### config.mk
export PLATFORM = ihp-sg13g2
export DESIGN_NAME = sad_accum_4b
export DESIGN_NICKNAME = d
export VERILOG_FILES = /design/src/rtl/sad_accum_4b_pkg.sv /design/src/rtl/sad_block_counter.sv /design/src/rtl/sad_accum_4b.sv
export SDC_FILE = /design/constraint.sdc
export NUM_CORES = 1
export LEC_CHECK = 0
export BUFFER_PORTS_ARGS = -buffer_cell sg13g2_buf_2
export CORE_AREA = 24 24 87 90
export DETAILED_ROUTE_END_ITERATION = 12
export DIE_AREA = 0 0 111 114
export PLACE_DENSITY_LB_ADDON = 0.05
export REMOVE_ABC_BUFFERS = 1
export SYNTH_ARGS = -nofsm -noshare
export SYNTH_HDL_FRONTEND = slang
export SYNTH_SLANG_ARGS = --single-unit
### constraint.sdc
create_clock -name clk -period 2.1 [get_ports clk]
set_input_delay 0.105 -clock clk [delete_from_list [all_inputs] [get_ports clk]]
set_output_delay 0.105 -clock clk [all_outputs]
set_load 0.01 [all_outputs]
### src/rtl/sad_accum_4b_pkg.sv
// rtl/sad_accum_4b_pkg.sv - shared widths, state encoding and helpers for the SAD accumulator
//
// Purpose : common definitions imported by sad_accum_4b and sad_block_counter.
// Contents: SAD_SUM_W / SAD_DIFF_W / SAD_CNT_W widths, the two-state encoding
//           (STATE_ACCUM=0, STATE_DONE=1) and a zero-extension helper for diffs.
package sad_accum_4b_pkg;

    localparam int SAD_SUM_W       = 8;
    localparam int SAD_DIFF_W      = 4;
    localparam int SAD_CNT_W       = 5;
    localparam int SAD_MAX_SAMPLES = 16;

    typedef enum logic {
        STATE_ACCUM = 1'b0,
        STATE_DONE  = 1'b1
    } sad_state_t;

    // Diffs are unsigned, so widening to the accumulator width is a plain zero-extend.
    function automatic logic [SAD_SUM_W-1:0] sad_zext_diff(input logic [SAD_DIFF_W-1:0] i_diff);
        return {{(SAD_SUM_W-SAD_DIFF_W){1'b0}}, i_diff};
    endfunction

endpackage

### src/rtl/sad_block_counter.sv
// rtl/sad_block_counter.sv - per-block sample counter with clear, increment and last-sample flag
//
// Purpose : counts samples accepted into the current SAD block.
// Ports   : clk     - clock, rising edge
//           rst     - asynchronous active-high reset (count -> 0)
//           i_clr   - synchronous clear, wins over i_inc
//           i_inc   - increment enable
//           o_count - current count (SAD_CNT_W bits)
//           o_last  - high when o_count == NSAMPLES-1, i.e. the next sample closes the block
module sad_block_counter
    import sad_accum_4b_pkg::*;
#(
    parameter int NSAMPLES = 4
) (
    input  logic                 clk,
    input  logic                 rst,
    input  logic                 i_clr,
    input  logic                 i_inc,
    output logic [SAD_CNT_W-1:0] o_count,
    output logic                 o_last
);

    generate
        if (NSAMPLES < 1 || NSAMPLES > SAD_MAX_SAMPLES) begin : g_bad_nsamples
            $error("sad_block_counter: NSAMPLES must be in 1..16");
        end
    endgenerate

    localparam logic [SAD_CNT_W-1:0] LAST_COUNT = SAD_CNT_W'(NSAMPLES - 1);

    logic [SAD_CNT_W-1:0] r_count;
    logic [SAD_CNT_W-1:0] w_count_d;

    // Expressed as a mux chain so an X on the enables shows up as X in the count.
    assign w_count_d = i_clr ? '0 : (i_inc ? (r_count + SAD_CNT_W'(1)) : r_count);

    always_ff @(posedge clk or posedge rst) begin
        if (rst) begin
            r_count <= '0;
        end else begin
            r_count <= w_count_d;
        end
    end

    assign o_count = r_count;
    assign o_last  = (r_count == LAST_COUNT);

endmodule

### src/rtl/sad_accum_4b.sv
// rtl/sad_accum_4b.sv - sequential sum-of-absolute-differences accumulator over NSAMPLES 4-bit diffs
//
// Purpose : accepts 4-bit |a-b| samples on a val/rdy input, sums NSAMPLES of them into
//           an 8-bit block sum and presents it on a val/rdy output until accepted.
// Ports   : clk       - clock, rising edge
//           rst       - asynchronous active-high reset; drops any partial block
//           in_val    - in_diff valid
//           in_rdy    - high in ACCUM, low in DONE (state-only, no path from in_val)
//           in_diff   - unsigned 4-bit absolute difference
//           out_val   - high in DONE (state-only, no path from out_rdy)
//           out_rdy   - consumer accepts out_sum
//           out_sum   - accumulator register, valid when out_val
//           out_count - samples accepted into the current block
module sad_accum_4b
    import sad_accum_4b_pkg::*;
#(
    parameter int NSAMPLES = 4
) (
    input  logic                  clk,
    input  logic                  rst,
    input  logic                  in_val,
    output logic                  in_rdy,
    input  logic [SAD_DIFF_W-1:0] in_diff,
    output logic                  out_val,
    input  logic                  out_rdy,
    output logic [SAD_SUM_W-1:0]  out_sum,
    output logic [SAD_CNT_W-1:0]  out_count
);

    generate
        if (NSAMPLES < 1 || NSAMPLES > SAD_MAX_SAMPLES) begin : g_bad_nsamples
            $error("sad_accum_4b: NSAMPLES must be in 1..16");
        end
    endgenerate

    sad_state_t           r_state;
    sad_state_t           w_state_nxt;
    logic [SAD_SUM_W-1:0] r_sum;
    logic [SAD_SUM_W-1:0] w_sum_add;
    logic [SAD_SUM_W-1:0] w_sum_d;
    logic                 w_in_xfer;
    logic                 w_out_xfer;
    logic                 w_last;
    logic [SAD_CNT_W-1:0] w_count;

    // Transfers are qualified by state directly rather than by in_rdy/out_val so the
    // handshake terms do not loop back through the output decode below.
    assign w_in_xfer  = in_val  & (r_state == STATE_ACCUM);
    assign w_out_xfer = out_rdy & (r_state == STATE_DONE);

    always_ff @(posedge clk or posedge rst) begin
        if (rst) begin
            r_state <= STATE_ACCUM;
        end else begin
            r_state <= w_state_nxt;
        end
    end

    always_comb begin
        w_state_nxt = r_state;
        in_rdy      = 1'b0;
        out_val     = 1'b0;
        case (r_state)
            STATE_ACCUM: begin
                in_rdy = 1'b1;
                if (in_val && w_last) begin
                    w_state_nxt = STATE_DONE;
                end
            end
            STATE_DONE: begin
                out_val = 1'b1;
                if (out_rdy) begin
                    w_state_nxt = STATE_ACCUM;
                end
            end
            default: begin
                w_state_nxt = STATE_ACCUM;
            end
        endcase
    end

    sad_block_counter #(
        .NSAMPLES (NSAMPLES)
    ) u_counter (
        .clk     (clk),
        .rst     (rst),
        .i_clr   (w_out_xfer),
        .i_inc   (w_in_xfer),
        .o_count (w_count),
        .o_last  (w_last)
    );

    // 16 * 15 = 240 fits in 8 bits, so the adder carries no overflow handling.
    assign w_sum_add = r_sum + sad_zext_diff(in_diff);

    // Ternary chain rather than if/else: an X on in_val or in_diff during a
    // transfer lands in r_sum as X instead of being silently treated as "no transfer".
    assign w_sum_d = w_out_xfer ? '0 : (w_in_xfer ? w_sum_add : r_sum);

    always_ff @(posedge clk or posedge rst) begin
        if (rst) begin
            r_sum <= '0;
        end else begin
            r_sum <= w_sum_d;
        end
    end

    assign out_sum   = r_sum;
    assign out_count = w_count;

endmodule

### ihp-sg13g2_excerpts/config.mk
# Some lines of ihp-sg13g2/config.mk
# The design's config.mk overrides what is set with ?=.
export DONT_USE_CELLS += \
sg13g2_lgcp_1 \
sg13g2_sighold \
sg13g2_slgcp_1 \
sg13g2_dfrbp_2
export IO_PLACER_V ?= Metal2
export IO_PLACER_H ?= Metal3
export CORE_MARGIN ?= 17.5
export PLACE_DENSITY ?= 0.65
export MIN_ROUTING_LAYER    ?= Metal2
export MAX_ROUTING_LAYER    ?= Metal5
### ihp-sg13g2_excerpts/tech.lef
# Some lines of ihp-sg13g2/lef/sg13g2_tech.lef
LAYER Metal2
  TYPE ROUTING ;
  DIRECTION VERTICAL ;
  PITCH 0.48 ;
  WIDTH 0.20 ;
END Metal2
LAYER Metal3
  TYPE ROUTING ;
  DIRECTION HORIZONTAL ;
  PITCH 0.42 ;
  WIDTH 0.20 ;
END Metal3
LAYER Metal4
  TYPE ROUTING ;
  DIRECTION VERTICAL ;
  PITCH 0.48 ;
  WIDTH 0.20 ;
END Metal4
LAYER Metal5
  TYPE ROUTING ;
  DIRECTION HORIZONTAL ;
  PITCH 0.42 ;
  WIDTH 0.20 ;
END Metal5
# Some lines of ihp-sg13g2/lef/sg13g2_stdcell.lef
SITE CoreSite
  CLASS CORE ;
  SIZE 0.48 BY 3.78 ;
END CoreSite
### ihp-sg13g2_excerpts/setRC.tcl
# Some lines of ihp-sg13g2/setRC.tcl
# Resistance in kohm and capacitance in pF, per um of wire. Final timing uses extracted values instead.
set_layer_rc -layer Metal2 -resistance 2.53519E-03 -capacitance 1.69121E-04
set_layer_rc -layer Metal3 -resistance 1.54329E-03 -capacitance 1.82832E-04
set_layer_rc -layer Metal4 -resistance 6.31424E-04 -capacitance 1.66454E-04
set_layer_rc -layer Metal5 -resistance 6.84051E-04 -capacitance 8.57431E-05
set_wire_rc -signal -resistance 2.07259E-03 -capacitance 1.73072E-04
set_wire_rc -clock -resistance 2.48603E-03 -capacitance 1.44812E-04
### ihp-sg13g2_excerpts/cells.lib
/* Parts of the Liberty data used for synthesis and timing (excerpt, values as in the source).
   Cells: for some kinds of gate, the type with the most total area after synthesis of the first
   run. It also covers part of the worst setup path after layout of the first run. Delay tables are
   given for some arcs of that path. Where several tables fit an arc's edges, the slowest sets its
   delay; tables that set no delay on this path are left out. Further tables are examples, with
   their first few index points only. Other cells, attributes and tables are omitted. */
/* ihp-sg13g2/lib/sg13g2_stdcell_typ_1p20V_25C.lib */
library (sg13g2_stdcell_typ_1p20V_25C) {
  delay_model : table_lookup;
  capacitive_load_unit (1,pf);
  leakage_power_unit : "1pW";
  time_unit : "1ns";
  voltage_unit : "1V";
  nom_temperature : 25;
  nom_voltage : 1.2;
  operating_conditions (sg13g2_stdcell_typ_1p20V_25C) {
    process : 1;
    temperature : 25;
    voltage : 1.2;
  }
  lu_table_template (TIMING_DELAY_7x7ds1) {
    variable_1 : input_net_transition;
    variable_2 : total_output_net_capacitance;
  }
  power_lut_template (passive_POWER_7x1ds1) {
    variable_1 : input_transition_time;
  }
  cell (sg13g2_a21o_1) {
    area : 12.7008;
    pin (X) {
      direction : "output";
      function : "((A1*A2)+B1)";
      timing () {
        related_pin : "A1";
        timing_sense : positive_unate;
        timing_type : combinational;
        when : "!B1";
        cell_rise (TIMING_DELAY_7x7ds1) {
          index_1 ("0.0186, 0.0966, 0.174, 0.3294, 0.6408, 1.263, 2.5074");
          index_2 ("0.001, 0.0234, 0.039, 0.0648, 0.108, 0.18, 0.3");
          values ( \
            "0.0807687, 0.15146, 0.195473, 0.267231, 0.386899, 0.586296, 0.918436", \
            "0.116643, 0.187459, 0.231451, 0.303439, 0.423359, 0.623019, 0.954578", \
            "0.142067, 0.214006, 0.258032, 0.330026, 0.450148, 0.649615, 0.981533", \
            "0.179515, 0.252822, 0.297045, 0.368987, 0.488854, 0.688005, 1.02054", \
            "0.23237, 0.310828, 0.354629, 0.426105, 0.545922, 0.745166, 1.07728", \
            "0.304206, 0.395567, 0.439475, 0.510596, 0.629839, 0.829268, 1.1608", \
            "0.396364, 0.507762, 0.554141, 0.625639, 0.74573, 0.944857, 1.27636" \
          );
        }
      }
    }
    pin (A1) {
      direction : "input";
      capacitance : 0.00271758;
      rise_capacitance : 0.00270998;
      fall_capacitance : 0.00272519;
    }
    pin (A2) {
      direction : "input";
      capacitance : 0.00280734;
      rise_capacitance : 0.00285139;
      fall_capacitance : 0.00276328;
    }
    pin (B1) {
      direction : "input";
      capacitance : 0.00263163;
      rise_capacitance : 0.00269596;
      fall_capacitance : 0.00256731;
    }
  }
  cell (sg13g2_buf_1) {
    area : 7.2576;
    pin (X) {
      direction : "output";
      function : "A";
      timing () {
        related_pin : "A";
        timing_sense : positive_unate;
        timing_type : combinational;
        cell_fall (TIMING_DELAY_7x7ds1) {
          index_1 ("0.0186, 0.0966, 0.174, 0.3294, 0.6408, 1.263, 2.5074");
          index_2 ("0.001, 0.0234, 0.039, 0.0648, 0.108, 0.18, 0.3");
          values ( \
            "0.0526983, 0.107891, 0.142774, 0.200168, 0.296146, 0.455843, 0.722237", \
            "0.0854813, 0.142136, 0.177085, 0.234525, 0.330515, 0.491617, 0.756459", \
            "0.105421, 0.163464, 0.198522, 0.256115, 0.352066, 0.511884, 0.778005", \
            "0.132725, 0.194589, 0.229552, 0.287209, 0.383192, 0.54323, 0.809102", \
            "0.16867, 0.237272, 0.27227, 0.32979, 0.425438, 0.585066, 0.851331", \
            "0.212305, 0.292907, 0.329177, 0.387075, 0.482603, 0.641712, 0.908017", \
            "0.262584, 0.362418, 0.402889, 0.463657, 0.559591, 0.719389, 0.985341" \
          );
        }
      }
    }
    pin (A) {
      direction : "input";
      capacitance : 0.00226339;
      rise_capacitance : 0.00229273;
      fall_capacitance : 0.00223405;
    }
  }
  cell (sg13g2_dfrbpq_1) {
    area : 48.9888;
    cell_leakage_power : 510.516;
    pin (Q) {
      direction : "output";
      function : "IQ";
    }
    pin (CLK) {
      direction : "input";
      capacitance : 0.00276968;
      rise_capacitance : 0.00296935;
      fall_capacitance : 0.00253673;
      internal_power () {
        rise_power (passive_POWER_7x1ds1) {
          index_1 ("0.0186, 0.0966, 0.174");
          values ( \
            "0.0110468, 0.0106605, 0.0106869" \
          );
        }
      }
    }
    pin (D) {
      direction : "input";
      capacitance : 0.00141962;
      rise_capacitance : 0.00140953;
      fall_capacitance : 0.00142972;
    }
    pin (RESET_B) {
      direction : "input";
      capacitance : 0.00508666;
      rise_capacitance : 0.00509659;
      fall_capacitance : 0.00507838;
    }
    ff (IQ,IQN) {
      clear : "RESET_B'";
      clocked_on : "CLK";
      next_state : "D";
    }
  }
  cell (sg13g2_mux2_1) {
    area : 18.144;
    cell_leakage_power : 246.339;
    pin (X) {
      direction : "output";
      function : "(!S*A0)+(S*A1)";
    }
    pin (A0) {
      direction : "input";
      capacitance : 0.00278055;
      rise_capacitance : 0.00282301;
      fall_capacitance : 0.00273808;
    }
    pin (A1) {
      direction : "input";
      capacitance : 0.00288461;
      rise_capacitance : 0.0029269;
      fall_capacitance : 0.00284232;
    }
    pin (S) {
      direction : "input";
      capacitance : 0.00505031;
      rise_capacitance : 0.00509659;
      fall_capacitance : 0.00500403;
    }
  }
  cell (sg13g2_nor2_1) {
    area : 7.2576;
    cell_leakage_power : 82.9235;
    pin (Y) {
      direction : "output";
      function : "!(A+B)";
    }
    pin (A) {
      direction : "input";
      capacitance : 0.00304068;
      rise_capacitance : 0.00301218;
      fall_capacitance : 0.00306918;
    }
    pin (B) {
      direction : "input";
      capacitance : 0.00291906;
      rise_capacitance : 0.00299277;
      fall_capacitance : 0.00284534;
    }
  }
  cell (sg13g2_nor2b_2) {
    area : 12.7008;
    pin (Y) {
      direction : "output";
      function : "!(A+!B_N)";
      timing () {
        related_pin : "A";
        timing_sense : negative_unate;
        timing_type : combinational;
        cell_fall (TIMING_DELAY_7x7ds1) {
          index_1 ("0.0186, 0.0966, 0.174, 0.3294, 0.6408, 1.263, 2.5074");
          index_2 ("0.001, 0.0468, 0.078, 0.1296, 0.216, 0.36, 0.6");
          values ( \
            "0.0200522, 0.0762119, 0.112291, 0.171912, 0.271965, 0.438044, 0.715133", \
            "0.0392955, 0.122412, 0.161426, 0.222074, 0.321781, 0.488043, 0.765435", \
            "0.0494213, 0.157155, 0.202748, 0.268606, 0.370846, 0.537196, 0.814311", \
            "0.06187, 0.209249, 0.267419, 0.347226, 0.46118, 0.633665, 0.911071", \
            "0.0779327, 0.285803, 0.365152, 0.469308, 0.611523, 0.81034, 1.10478", \
            "0.0969394, 0.391791, 0.504998, 0.648573, 0.839886, 1.09313, 1.44283", \
            "0.116019, 0.526807, 0.692118, 0.90115, 1.1668, 1.51546, 1.96978" \
          );
        }
      }
    }
    pin (A) {
      direction : "input";
      capacitance : 0.00567165;
      rise_capacitance : 0.00582798;
      fall_capacitance : 0.00551533;
    }
    pin (B_N) {
      direction : "input";
      capacitance : 0.00268047;
      rise_capacitance : 0.00272502;
      fall_capacitance : 0.00263592;
    }
  }
  cell (sg13g2_o21ai_1) {
    area : 9.072;
    cell_leakage_power : 126.64;
    pin (Y) {
      direction : "output";
      function : "!((A1+A2)*B1)";
    }
    pin (A1) {
      direction : "input";
      capacitance : 0.00337155;
      rise_capacitance : 0.00346418;
      fall_capacitance : 0.00327892;
    }
    pin (A2) {
      direction : "input";
      capacitance : 0.0033406;
      rise_capacitance : 0.00352754;
      fall_capacitance : 0.00315366;
    }
    pin (B1) {
      direction : "input";
      capacitance : 0.00320963;
      rise_capacitance : 0.00329962;
      fall_capacitance : 0.00311964;
    }
  }
}
## Yosys cells after proc, flatten, opt, wreduce, memory -nomap -nowiden

Cells that the tools add are included.

- Add/sub/neg operators: 2
- $mul: 0
- Div/mod/pow operators: 0
- Order comparisons: 0
- Eq/ne operators: 1
- Shift-type cells: 0
- Muxes and demuxes: 9
- Bitwise logic cells: 3
- Reduce and logical (&&, ||, !) cells: 2

Operator list:

| cell | count |
|---|---|
| 2-to-1 mux 8 bit | 2 |
| 2-to-1 mux 5 bit | 2 |
| adder 8 x 4 -> 8 bit | 1 |
| adder 5 x 1 -> 5 bit (second input constant) | 1 |
| == test 5 x 2 -> 1 bit (second input constant) | 1 |
| 2-to-1 mux 1 bit | 4 |
| AND 1 bit | 2 |
| case mux 1 bit (2 select lines) | 1 |
| nonzero test 2 bit | 1 |
| logical AND 1 bit | 1 |
| inverter 1 bit | 1 |

- Bits in registers: 14
- Bits in latches: 0
- RAM bits: 0
- Memory bits (read-only): 0
- Output and inout port bits: 15
- Word-level logic and storage cells: 20
- Memories kept: 0

## Longest topological paths before layout

Gate-level depths: netlist of the first run.

- Word-level depth: 4
- Mapped depth: 5

## Hierarchy

A second synthesis of the first run with hierarchy kept.

- Cell total of the unflattened synthesis: 97
- Area total of the unflattened synthesis: 1475.0 um^2

Modules (own cells, without submodules):

| module | times used | cells an instance | area an instance (um^2) | sequential area each (um^2) |
|---|---|---|---|---|
| sad_accum_4b | 1 | 74 | 1055.9 | 440.9 |
| sad_block_counter | 1 | 23 | 419.1 | 244.9 |

## Worst setup path after synthesis of the first run

OpenSTA, ideal clock, no wires.

- Path type: reg2reg
- From: reg r_sum[2], in the netlist out_sum[2]
- To: reg r_sum[6], in the netlist out_sum[6]
- Library setup time: 0.122 ns
- Arrival time: 0.943 ns
- Setup slack: 1.035 ns
- Cell stages (with the launch flop): 6
- Buffers on the path: 0
- Clock period less this slack: 1.065 ns
- Path through: dfrbpq_1 > or2_2 > and2_1 > a221oi_1 > a21o_1 > mux2_1

- Cells in the longest elaborated chain, start to end: 3

Ends and longest elaborated chain:

| item | line | text |
|---|---|---|
| start: declaration | sad_accum_4b.sv:38 | `logic [SAD_SUM_W-1:0] r_sum;` |
| start signal: assignment | sad_accum_4b.sv:104 | `r_sum <= w_sum_d;` |
| adder 8 x 4 -> 8 bit | sad_accum_4b.sv:94 | `assign w_sum_add = r_sum + sad_zext_diff(in_diff);` |
| 2-to-1 mux 8 bit (2 in a row) | sad_accum_4b.sv:98 | `assign w_sum_d = w_out_xfer ? '0 : (w_in_xfer ? w_sum_add : r_sum);` |

Every way passes these cells. The select of a mux whose other input is x is not followed.
A chain may end at the register's enable or synchronous reset.

## Final worst setup path of the first run

- From: reg r_state
- To: reg r_sum[6], in the netlist out_sum[6]

- Cells in the longest elaborated chain, start to end: 3
- Elaborated cells between the ends (all ways): 5
- Classes of those cells: 1 x mux; 3 x bitwise; 1 x reduce/logical

Ends and longest elaborated chain:

| item | line | text |
|---|---|---|
| start: declaration | sad_accum_4b.sv:36 | `sad_state_t r_state;` |
| start signal: assignment | sad_accum_4b.sv:55 | `r_state <= w_state_nxt;` |
| inverter 1 bit | n/a |  |
| AND 1 bit | sad_accum_4b.sv:48 | `assign w_in_xfer = in_val & (r_state == STATE_ACCUM);` |
| nonzero test 2 bit (no source line) | n/a |  |

Parallel ways exist; a longest one is shown, timed or not.

## The excerpt's cells in the synthesized netlist of the first run

Instances and area:

| cell | count | area of all instances (um^2) |
|---|---|---|
| dfrbpq_1 | 14 | 685.8 |
| o21ai_1 | 10 | 90.7 |
| nor2_1 | 12 | 87.1 |
| mux2_1 | 4 | 72.6 |
| a21o_1 | 3 | 38.1 |
| nor2b_2 | 1 | 12.7 |
| buf_1 | 1 | 7.3 |
| types not in the excerpt (16) | 50 | 477.1 |
| all cells | 95 | 1471.4 |

## Slew, load and delay along the final worst setup path of the first run

Extracted parasitics: loads include the wires, and delays are computed at the effective capacitance, not at the whole load.

- Path type: reg2reg
- Launch clock arrival: 0.1733 ns

Arcs:

| cell | timing arc | transitions | wire delay to the input (ns) | slew at the input (ns) | fanout | load (pF) | arc delay (ns) |
|---|---|---|---|---|---|---|---|
| dfrbpq_1 | CLK -> Q | rise -> rise | 0.0000 | 0.0830 | 6 | 0.0237 | 0.2539 |
| nor2b_2 | A -> Y | rise -> fall | 0.0002 | 0.1024 | 5 | 0.0188 | 0.0730 |
| buf_1 | A -> X | fall -> fall | 0.0002 | 0.0513 | 6 | 0.0244 | 0.1242 |
| and3_1 | B -> X | fall -> fall | 0.0003 | 0.0819 | 1 | 0.0044 | 0.1044 |
| a221oi_1 | B1 -> Y | fall -> rise | 0.0000 | 0.0265 | 3 | 0.0113 | 0.1902 |
| a21o_1 | A1 -> X | rise -> rise | 0.0001 | 0.2016 | 1 | 0.0064 | 0.1660 |
| mux2_1 | S -> X | rise -> fall | 0.0000 | 0.0441 | 1 | 0.0017 | 0.1515 |

- Arrival time: 1.2374 ns
- Required time: 2.1793 ns
- Setup slack: 0.9419 ns

==> results.tsv, run 1 <==
metric	value	unit
CORE AREA	0.00380	sq mm
Synth top area share	0.466	
Mapped Cells	95	
crit share post-route	0.551	
Top FF cell, synth	dfrbpq_1	
ant diodes	0	
initial core utilization	0.387	
Vias/cell	5.97	
CTS max path bufs	2	
clock root cell	buf_2	
CTS tree	built	
GRT overflow	0	
run status	finished, final reports clean	
Slew headroom	0.908	
Period minus WS final	1.16	ns
final instance area	0.00171	sq mm
largest net degree at the start of global routing	9	
die area	0.0127	sq mm
row cnt	16	
area delta synth->final	15.9	%
syn avg cell area	15.5	sq um
mapped cell area	0.00147	sq mm
Die Y	114	um
PortBufs	22	
Worst Tran Pin Value	0.231	ns
# IOs	23	
Tot GR Track Use	0.0348	
Clock Latency Late Sink	0.18	ns
Synth Register Bits	14	
DRT iter0 DRCs	38	
placed inst area	0.00168	sq mm
CTS sink cnt	14	
RSZ-0062 raised after global routing	no	
Non-Filler Instances	121	
placed cell count	118	
count leader, synth	dfrbpq_1	
vias in the first global route	758	
CTS buffer count	3	
Final Hold Violating Endpoints	0	
tap cells	0	
Max Cap Viol	0	
setup tns final	0	ns
post-CTS setup buffers	0	
CTS resizes	0	
Detail Route Antenna Nets	0	
crit-path max FO	6	
Final setup viols	0	
power density over cell area	616	mW/mm^2
global-route wire length before repair	4.75	mm
CTS clk-pin slew, worst paths	0.09	ns
Fin Clk Skew	0.00533	ns
Worst Setup Start Kind	flip-flop	
initial antenna violation count	0	
Routed WL	3.00	mm
Slew Viols, Final	0	
Distinct cells, synth	23	
drt drc	0	
post-DR wirelength/cell	24.8	um
largest cells by area after synthesis	dfrbpq_1 47%, o21ai_1 6.2%, nor2_1 5.9%	
synth cell count leaders	14 x dfrbpq_1, 12 x nor2_1, 10 x nand2_1, 10 x o21ai_1, 7 x inv_1	
CP arrival	1.24	ns
DP Wirelength	2.37	mm
Worst Setup End Kind	flip-flop	
Leak Pwr	138	nW
post-synth top area cell	dfrbpq_1	
TritonRoute pass-1 iters	4	
Synth Warn #	1	
R2R cell count	6	
share of cells above drive strength 1	0.231	
max-fanout violation count	0	
Worst Hold Depth	2	
Die Wd	111	um
via count	722	
routability cong.	0.502	
worst min-delay path class	input pin to flip-flop	
f_max	863	MHz
H-tree depth	1	
Seq/Total Area, Yosys	0.466	
Final #Nets	131	
critical path class	flip-flop to flip-flop	
CTS hold repair buffers	0	
Worst EP required	2.18	ns
Max IR drop VDD	6830	uV
state kept, by name, indices dropped and copies added (netlist names):
register / flops
out_sum: 8
u_counter.o_count: 5
r_state: 1
layer usage:
layer / GRT usage / up-vias / share of wire / routed length, um
Metal3: 0.0671 / 6 / 0.53 / 1600
Metal5: 0 / - / 0 / 0
Metal1: - / 391 / - / -
Metal2: 0.0721 / 325 / 0.45 / 1360
Metal4: 0 / 0 / 0.013 / 39
critical path: stages (launching register included):
cell and delay, ns:
dfrbpq_1 0.25, nor2b_2 0.07, buf_1 0.12, and3_1 0.10
a221oi_1 0.19, a21o_1 0.17, mux2_1 0.15
kinds of logic (layout without fill, tap and decap cells):
logic type,after synthesis,after routing,share of synthesized area
AOI/OAI and AO/OA,20,20,0.137
xor gates and xnor gates,4,4,0.0395
buffers and inverters,8,34,0.0308
DFF,14,14,0.466
muxes,4,4,0.0493
and+or+nand+nor,45,45,0.277
layout make-up:
class | instances | area, sq um
Clock buffer | 3 | 27.2
Fill cell | 237 | 2100
Inverter | 7 | 38.1
Multi-Input combinational cell | 73 | 740
Sequential cell | 14 | 686
Timing Repair Buffer | 24 | 214
cells in the final DEF, fill, tap and decap left out, types with 2 or more instances in the layout:
| cell type | n |
|---|---|
| a21o_1 | 3 |
| a21oi_1 | 4 |
| a22oi_1 | 2 |
| and2_1 | 5 |
| and3_1 | 4 |
| and4_1 | 2 |
| buf_1 | 2 |
| buf_2 | 25 |
| dfrbpq_1 | 14 |
| inv_1 | 7 |
| mux2_1 | 4 |
| nand2_1 | 10 |
| nand2b_1 | 2 |
| nand3_1 | 5 |
| nor2_1 | 12 |
| o21ai_1 | 10 |
| xor2_1 | 3 |
power by group:
part | total (mW) | internal [mW] | switching [mW]
registers | 0.599 | 0.522 | 0.0770
clock network | 0.0869 | 0.0290 | 0.0577
logic | 0.364 | 0.176 | 0.188
total | 1.05 | 0.727 | 0.323
path summary, 6_finish.rpt:
kind | startpoint | to | slack [ns]
min | out_rdy | r_state | 0.08
max reg2reg | r_state | out_sum[6] | 0.94
max in group asynchronous | rst | out_sum[1] | 1.51
min reg2reg | u_counter.o_count[4] | u_counter.o_count[4] | 0.32
max | r_state | out_sum[6] | 0.94
min in group asynchronous | rst | out_sum[5] | 0.29
per-stage QoR:
stage	util	hold slack [ns]	setup WS [ns]	power [mW]
finish	0.448	0.0810	0.942	1.05
CTS	0.448	0.0785	0.945	1.07
detailed placement	0.441	0.262	0.959	0.982
global route	0.448	0.0800	0.840	1.13
global placement	0.441	0.273	0.980	0.978
floorplan	-	0.186	1.04	0.820
Note: power is estimated with default switching activity, not from simulation.
==> run 2: changes to the inputs <==
ABC_AREA = 1   (was not set)
clock period = 1.1 ns   (was 2.1 ns; I/O delays follow)
==> run 2 against run 1 <==
Net effect: via count decreased by 5.4%; hold slack got worse by 0.056 ns; utilization fell by 2.3 points; cell count grew 0.83%; sequential share of layout area increased by 2.4 points; synthesized cell count shrank 7.4%.
==> results.tsv, run 2 <==
metric	value	unit	change
Die Y	114	um	unchanged
Metal3 wire len	1.19	mm	-25%
post-DR wirelength/cell	22.1	um	-11%
Synth top area share	0.522		+0.0560
critical path, cell by cell	nor2_2, o21ai_1, nand2_1, nand2_2, nand2_2, nand2_2, nand3_1, inv_1, nand3_1, nand2_1		
Slew headroom	0.926		+0.0181
TritonRoute pass-1 iters	4		unchanged
max-fanout violation count	0		unchanged
global-route wire length before repair	4.14	mm	-13%
run status	finished, final reports clean		
Synth Warn #	1		unchanged
CTS buffer count	3		unchanged
GRT overflow	0		unchanged
crit share post-route	0.957		+0.406
Mapped Cells	88		-7.4%
routed wire length on Metal4	27	um	-31%
Fin Clk Skew	0.00315	ns	-0.00218 ns
f_max	950	MHz	+10%
row cnt	16		unchanged
CORE AREA	0.00380	sq mm	unchanged
vias in the first global route	684		-9.8%
Max Used Layer	Metal4		
most frequent cells in the layout	26 x buf_2, 13 x inv_1, 12 x nand2_1, 12 x dfrbpq_1, 11 x a21oi_1		
Top FF cell, synth	dfrbpq_1		
Period minus WS final	1.05	ns	-0.105 ns
Worst Setup End Kind	flip-flop		
Tot Pwr	2.05	mW	+95%
CP max-delay cell	dfrbpq_2		
Synth Register Bits	14		unchanged
DP Wirelength	2.10	mm	-12%
Worst Hold End	r_state		
Largest register FFs	8		unchanged
die area	0.0127	sq mm	unchanged
Worst Tran Pin Value	0.185	ns	-0.0453 ns
H-tree depth	1		unchanged
Setup WS pre-CTS	0.0314	ns	-0.927 ns
post-synth top area cell	dfrbpq_1		
CTS sink cnt	14		unchanged
Worst EP required	1.17	ns	-1.01 ns
PortBufs	22		unchanged
# IOs	23		unchanged
drt drc	0		unchanged
Tot GR Track Use	0.0306		-0.00419
R2R Path End	out_sum[7]		
CTS max path bufs	2		unchanged
HP Start	out_rdy		
RSZ-0062 raised after global routing	yes		
CP arrival	1.12	ns	-0.12 ns
initial antenna violation count	0		unchanged
Max IR drop VDD	5590	uV	-18%
Slew Viols, Final	0		unchanged
share of cells above drive strength 1	0.328		+0.0965
Clock Latency Late Sink	0.18	ns	about the same
Detail Route Antenna Nets	0		unchanged
Routed WL	2.70	mm	-10%
Metal2 WL	1.48	mm	+8.5%
tap cells	0		unchanged
slowest cell delay on critical path	0.23	ns	-0.02 ns
mapped cell area	0.00131	sq mm	-11%
routability cong.	0.489		-2.6%
Worst Setup Start Kind	flip-flop		
R2R cell count	10		+4
crit-path max FO	4		-2
CTS tree	built		
CTS clk-pin slew, worst paths	0.08	ns	about the same
count leader, synth	dfrbpq_1		
commonest non-fill, non-tap cell in the layout	buf_2		
area delta synth->final	23.2	%	
Leak Pwr	140	nW	+1.4%
critical path class	flip-flop to flip-flop		
syn avg cell area	14.9	sq um	-3.6%
Final #Nets	132		+0.76%
Vias/cell	5.60		-6.2%
worst min-delay path class	input pin to flip-flop		
setup slack after layout	0.0469	ns	-0.895 ns
Seq/Total Area, Yosys	0.522		+0.0560
Max Cap Viol	0		unchanged
synth cell count leaders	14 x dfrbpq_1, 13 x inv_1, 12 x nand2_1, 11 x a21oi_1, 9 x o21ai_1		
Die Wd	111	um	unchanged
cell repeated most along the worst path	nand2_2		
Fillers	259		+9.3%
largest cells by area after synthesis	dfrbpq_1 52%, a21oi_1 7.6%, nand2_1 6.6%		
Worst Hold Depth	2		unchanged
r2r setup slk	0.05	ns	-0.89 ns
largest net degree at the start of global routing	9		unchanged
ant diodes	0		unchanged
final core utilization	0.426		-0.0229
Final Hold Violating Endpoints	0		unchanged
Distinct cells, synth	17		-26%
DRT iter0 DRCs	34		-11%
via count	683		-5.4%
clock root cell	buf_2		
R2R Path Start	out_sum[1]		
power density over cell area	1270	mW/mm^2	+110%
initial core utilization	0.345		-0.0415
Final setup viols	0		unchanged
run 2: changes by cell type in the layout (fill, tap and decap cells not counted), sizes merged, moves of 3 or more:
cell / change
nand3: -3
inv: +7
and3: -4
mux2: -4
a21oi: +7
nand2: +9
a21o: -3
buf: +7
and2: -5
nor3: +3
nor2: -5
run 2: kinds of logic after synthesis:
kind of cell	synth area share
AOI/OAI and AO/OA	0.149
xor gates and xnor gates	0.0221
buffers and inverters	0.0594
DFF	0.522
and+or+nand+nor	0.247
run 2: stage by stage:
step,cells,hold slack [ns],TNS [ns],cell area (sq um)
4_1_cts,116,0.0269,0,1560
3_5_place_dp,113,0.226,0,1540
3_3_place_gp,113,0.225,0,1540
6_report,122,0.0255,0,1620
5_1_grt,122,0.0145,-0.211,1620
2_1_floorplan,88,0.136,0,1310
run 2: metal layers:
| metal | vias up | GRT usage |
|---|---|---|
| Metal5 | - | 0 |
| Metal4 | 0 | 0 |
| Metal1 | 366 | - |
| Metal3 | 10 | 0.0494 |
| Metal2 | 307 | 0.0764 |
run 2: final cells by class:
class / count / area [sq um] / share of cell area
clock buffer: 3 / 27.2 / 0.0168
inverter: 14 / 78.0 / 0.0482
multi-input combinational: 60 / 557 / 0.344
sequential: 14 / 689 / 0.426
timing repair buffer: 31 / 267 / 0.165
run 2: where the power goes:
| group | switching [mW] | internal [mW] | total (mW) |
|---|---|---|---|
| combinational | 0.393 | 0.341 | 0.735 |
| clock | 0.105 | 0.0552 | 0.160 |
| sequential | 0.133 | 1.02 | 1.16 |
| total | 0.631 | 1.42 | 2.05 |
run 2: timing repair:
action / 4_1_cts / 5_1_grt
setup endpoints to repair: 0 / 4
hold buffers: 0 / 0
resized for setup: 0 / 3
setup buffers: 0 / 6
run 2: worst max path at each step:
stage	slack [ns]	endpoint	start	cells past startpoint
global placement	0.05	out_sum[7]	out_sum[1]	10
floorplan	0.09	out_sum[7]	out_sum[1]	10
CTS	0.002	out_sum[7]	out_sum[1]	10
detailed placement	0.03	out_sum[7]	out_sum[1]	10
finish	0.05	out_sum[7]	out_sum[1]	10
global route	-0.07	out_sum[7]	out_sum[1]	10
run 2: worst max-delay path, delay by kind of cell (launching register included):
family	cells	cell delay, ns
DFF	1	0.23
buffers and inverters	1	0.08
AOI/OAI and AO/OA	1	0.13
and+or+nand+nor	8	0.51
==> run 3: changes to the inputs <==
==> constraint.sdc (replaced) <==
create_clock -name clk -period 1.1 [get_ports clk]
set_input_delay 0.11 -clock clk [delete_from_list [all_inputs] [get_ports clk]]
set_output_delay 0.11 -clock clk [all_outputs]
set_load 0.01 [all_outputs]
==> run 3 against run 2 <==
Net effect: sequential power hardly changed; fmax is 2.1% lower; utilization hardly changed; global-route usage hardly changed; wire length is 0.71% lower; clock skew is 0.0022 ns lower; sequential share of layout area hardly changed; hold slack better by 0.065 ns; total power is 0.67% lower; non-clock buffer count stayed put; critical endpoint unchanged; largest cell class unchanged.
==> results.tsv, run 3 (synthesis results as in run 2) <==
metric	value	unit	change
CTS buffer count	3		unchanged
critical path class	flip-flop to flip-flop		
R2R Path End	out_sum[7]		
drt drc	0		unchanged
Fillers	263		+1.5%
ant diodes	0		unchanged
share of cells above drive strength 1	0.320		-0.00820
# IOs	23		unchanged
Die Y	114	um	unchanged
CTS tree	built		
DRT iter0 DRCs	33		-2.9%
HP Start	out_rdy		
RSZ-0062 raised after global routing	yes		
Metal3 wire len	1.20	mm	+0.59%
Worst Setup Start Kind	flip-flop		
crit-path max FO	4		unchanged
Max IR drop VDD	7780	uV	+39%
commonest non-fill, non-tap cell in the layout	buf_2		
TritonRoute pass-1 iters	4		unchanged
Fin Clk Skew	0.000906	ns	-0.00224 ns
Setup WS pre-CTS	0.0283	ns	-0.00303 ns
run status	finished, final reports clean		
Die Wd	111	um	unchanged
most frequent cells in the layout	25 x buf_2, 13 x inv_1, 12 x nand2_1, 12 x dfrbpq_1, 11 x a21oi_1		
Leak Pwr	139	nW	-1.1%
Global Route Metal4 Usage	0		unchanged
Vias/cell	5.39		-3.8%
GRT Metal2 Usage	0.0760		-0.000386
Largest register FFs	8		unchanged
Worst Hold Depth	2		unchanged
area delta synth->final	23.1	%	
Metal2 WL	1.45	mm	-1.6%
DP Wirelength	2.10	mm	+0.29%
layer with the highest usage	Metal2		
Worst Setup End Kind	flip-flop		
post-DR wirelength/cell	21.9	um	-0.71%
die area	0.0127	sq mm	unchanged
max-fanout violation count	0		unchanged
Worst EP required	1.16	ns	about the same
initial antenna violation count	0		unchanged
row cnt	16		unchanged
Non-Filler Instances	122		unchanged
PortBufs	22		unchanged
Final #Nets	132		unchanged
Slew headroom	0.923		-0.00320
CORE AREA	0.00380	sq mm	unchanged
clock root cell	buf_2		
CTS clk-pin slew, worst paths	0.08	ns	about the same
Max Cap Viol	0		unchanged
GRT overflow	0		unchanged
vias in the first global route	679		-0.73%
Final setup viols	0		unchanged
via count	657		-3.8%
Tot Pwr	2.04	mW	-0.67%
Period minus WS final	1.08	ns	+0.0221 ns
power density over cell area	1260	mW/mm^2	-0.55%
GRT Metal3 Usage	0.0486		-0.000853
f_max	930	MHz	-2.1%
setup slack after layout	0.0248	ns	-0.0221 ns
worst min-delay path class	input pin to flip-flop		
R2R Path Start	out_sum[1]		
CTS max path bufs	2		unchanged
Detail Route Antenna Nets	0		unchanged
CTS sink cnt	14		unchanged
Final Hold Violating Endpoints	0		unchanged
final core utilization	0.425		-0.000478
CP arrival	1.14	ns	+0.02 ns
Worst Tran Pin Value	0.194	ns	+0.00803 ns
H-tree depth	1		unchanged
global-route wire length before repair	4.05	mm	-2.1%
routed wire length on Metal4	25	um	-7.4%
crit share post-route	0.977		+0.0201
initial core utilization	0.345		unchanged
Worst Hold End	r_state		
placed cell count	113		unchanged
Tot GR Track Use	0.0302		-0.000329
Slew Viols, Final	0		unchanged
tap cells	0		unchanged
Hold WS	0.0902	ns	+0.0647 ns
Routed WL	2.68	mm	-0.71%
routability cong.	0.489		unchanged
largest net degree at the start of global routing	9		unchanged
r2r setup slk	0.02	ns	-0.02 ns
R2R cell count	10		unchanged
Clock Latency Late Sink	0.17	ns	about the same
CTS hold repair buffers	0		unchanged
## run 3: cell types whose count changed in the layout (fill, tap and decap cells not counted)
cell	delta
nor3_1	+1
nor3_2	-1
buf_4	+1
buf_2	-1
## run 3: power breakdown
group          switching (mW)  internal [mW]
clock network          0.0988         0.0550
registers               0.130           1.02
logic                   0.389          0.340
total                   0.618           1.42
## run 3: how the worst max path moves through the flow
stage               start         end  slack, ns  cells after the start
3_5_place_dp   out_sum[1]  out_sum[7]       0.03                     10
5_1_grt        out_sum[1]  out_sum[7]      -0.08                     10
4_1_cts        out_sum[0]  out_sum[7]      0.005                     10
6_report       out_sum[1]  out_sum[7]       0.02                     10
3_3_place_gp   out_sum[1]  out_sum[7]       0.05                     10
2_1_floorplan  out_sum[1]  out_sum[7]       0.09                     10
## run 3: through the flow
step | cell area, sq um | TNS [ns]
after floorplan | 1310 | 0
after global placement | 1540 | 0
after detailed placement | 1540 | 0
after CTS | 1570 | 0
after global routing | 1620 | -0.188
final | 1620 | 0
## run 3: layout make-up
cell class	instances	area [sq um]	area share
flip-flops and latches	14	689	0.426
multi-input cells	60	550	0.340
repair buffers	31	272	0.168
inverters	14	78.0	0.0483
clock buffers	3	27.2	0.0168
## run 3: metal layers
layer   vias up  part of all wire
Metal5        -                 0
Metal2      285              0.54
Metal1      366                 -
Metal4        0            0.0093
Metal3        6              0.45
## run 3: repair_timing
| action | 4_1_cts | 5_1_grt |
|---|---|---|
| gates resized for setup | 1 | 1 |
| endpoints found under the hold margin | 0 | 0 |
| endpoints found under the setup margin | 1 | 4 |
| setup buffers | 0 | 6 |
| pin swaps | 0 | 5 |
## run 3: worst max-delay path: stages (launching register included)
cell and delay (ns):
dfrbpq_2 0.22, nor2_2 0.04, o21ai_1 0.13, nand2_1 0.09
nand2_2 0.05, nand2_2 0.05, nand2_2 0.04, nand3_1 0.13
inv_1 0.08, nand3_1 0.09, nand2_1 0.04
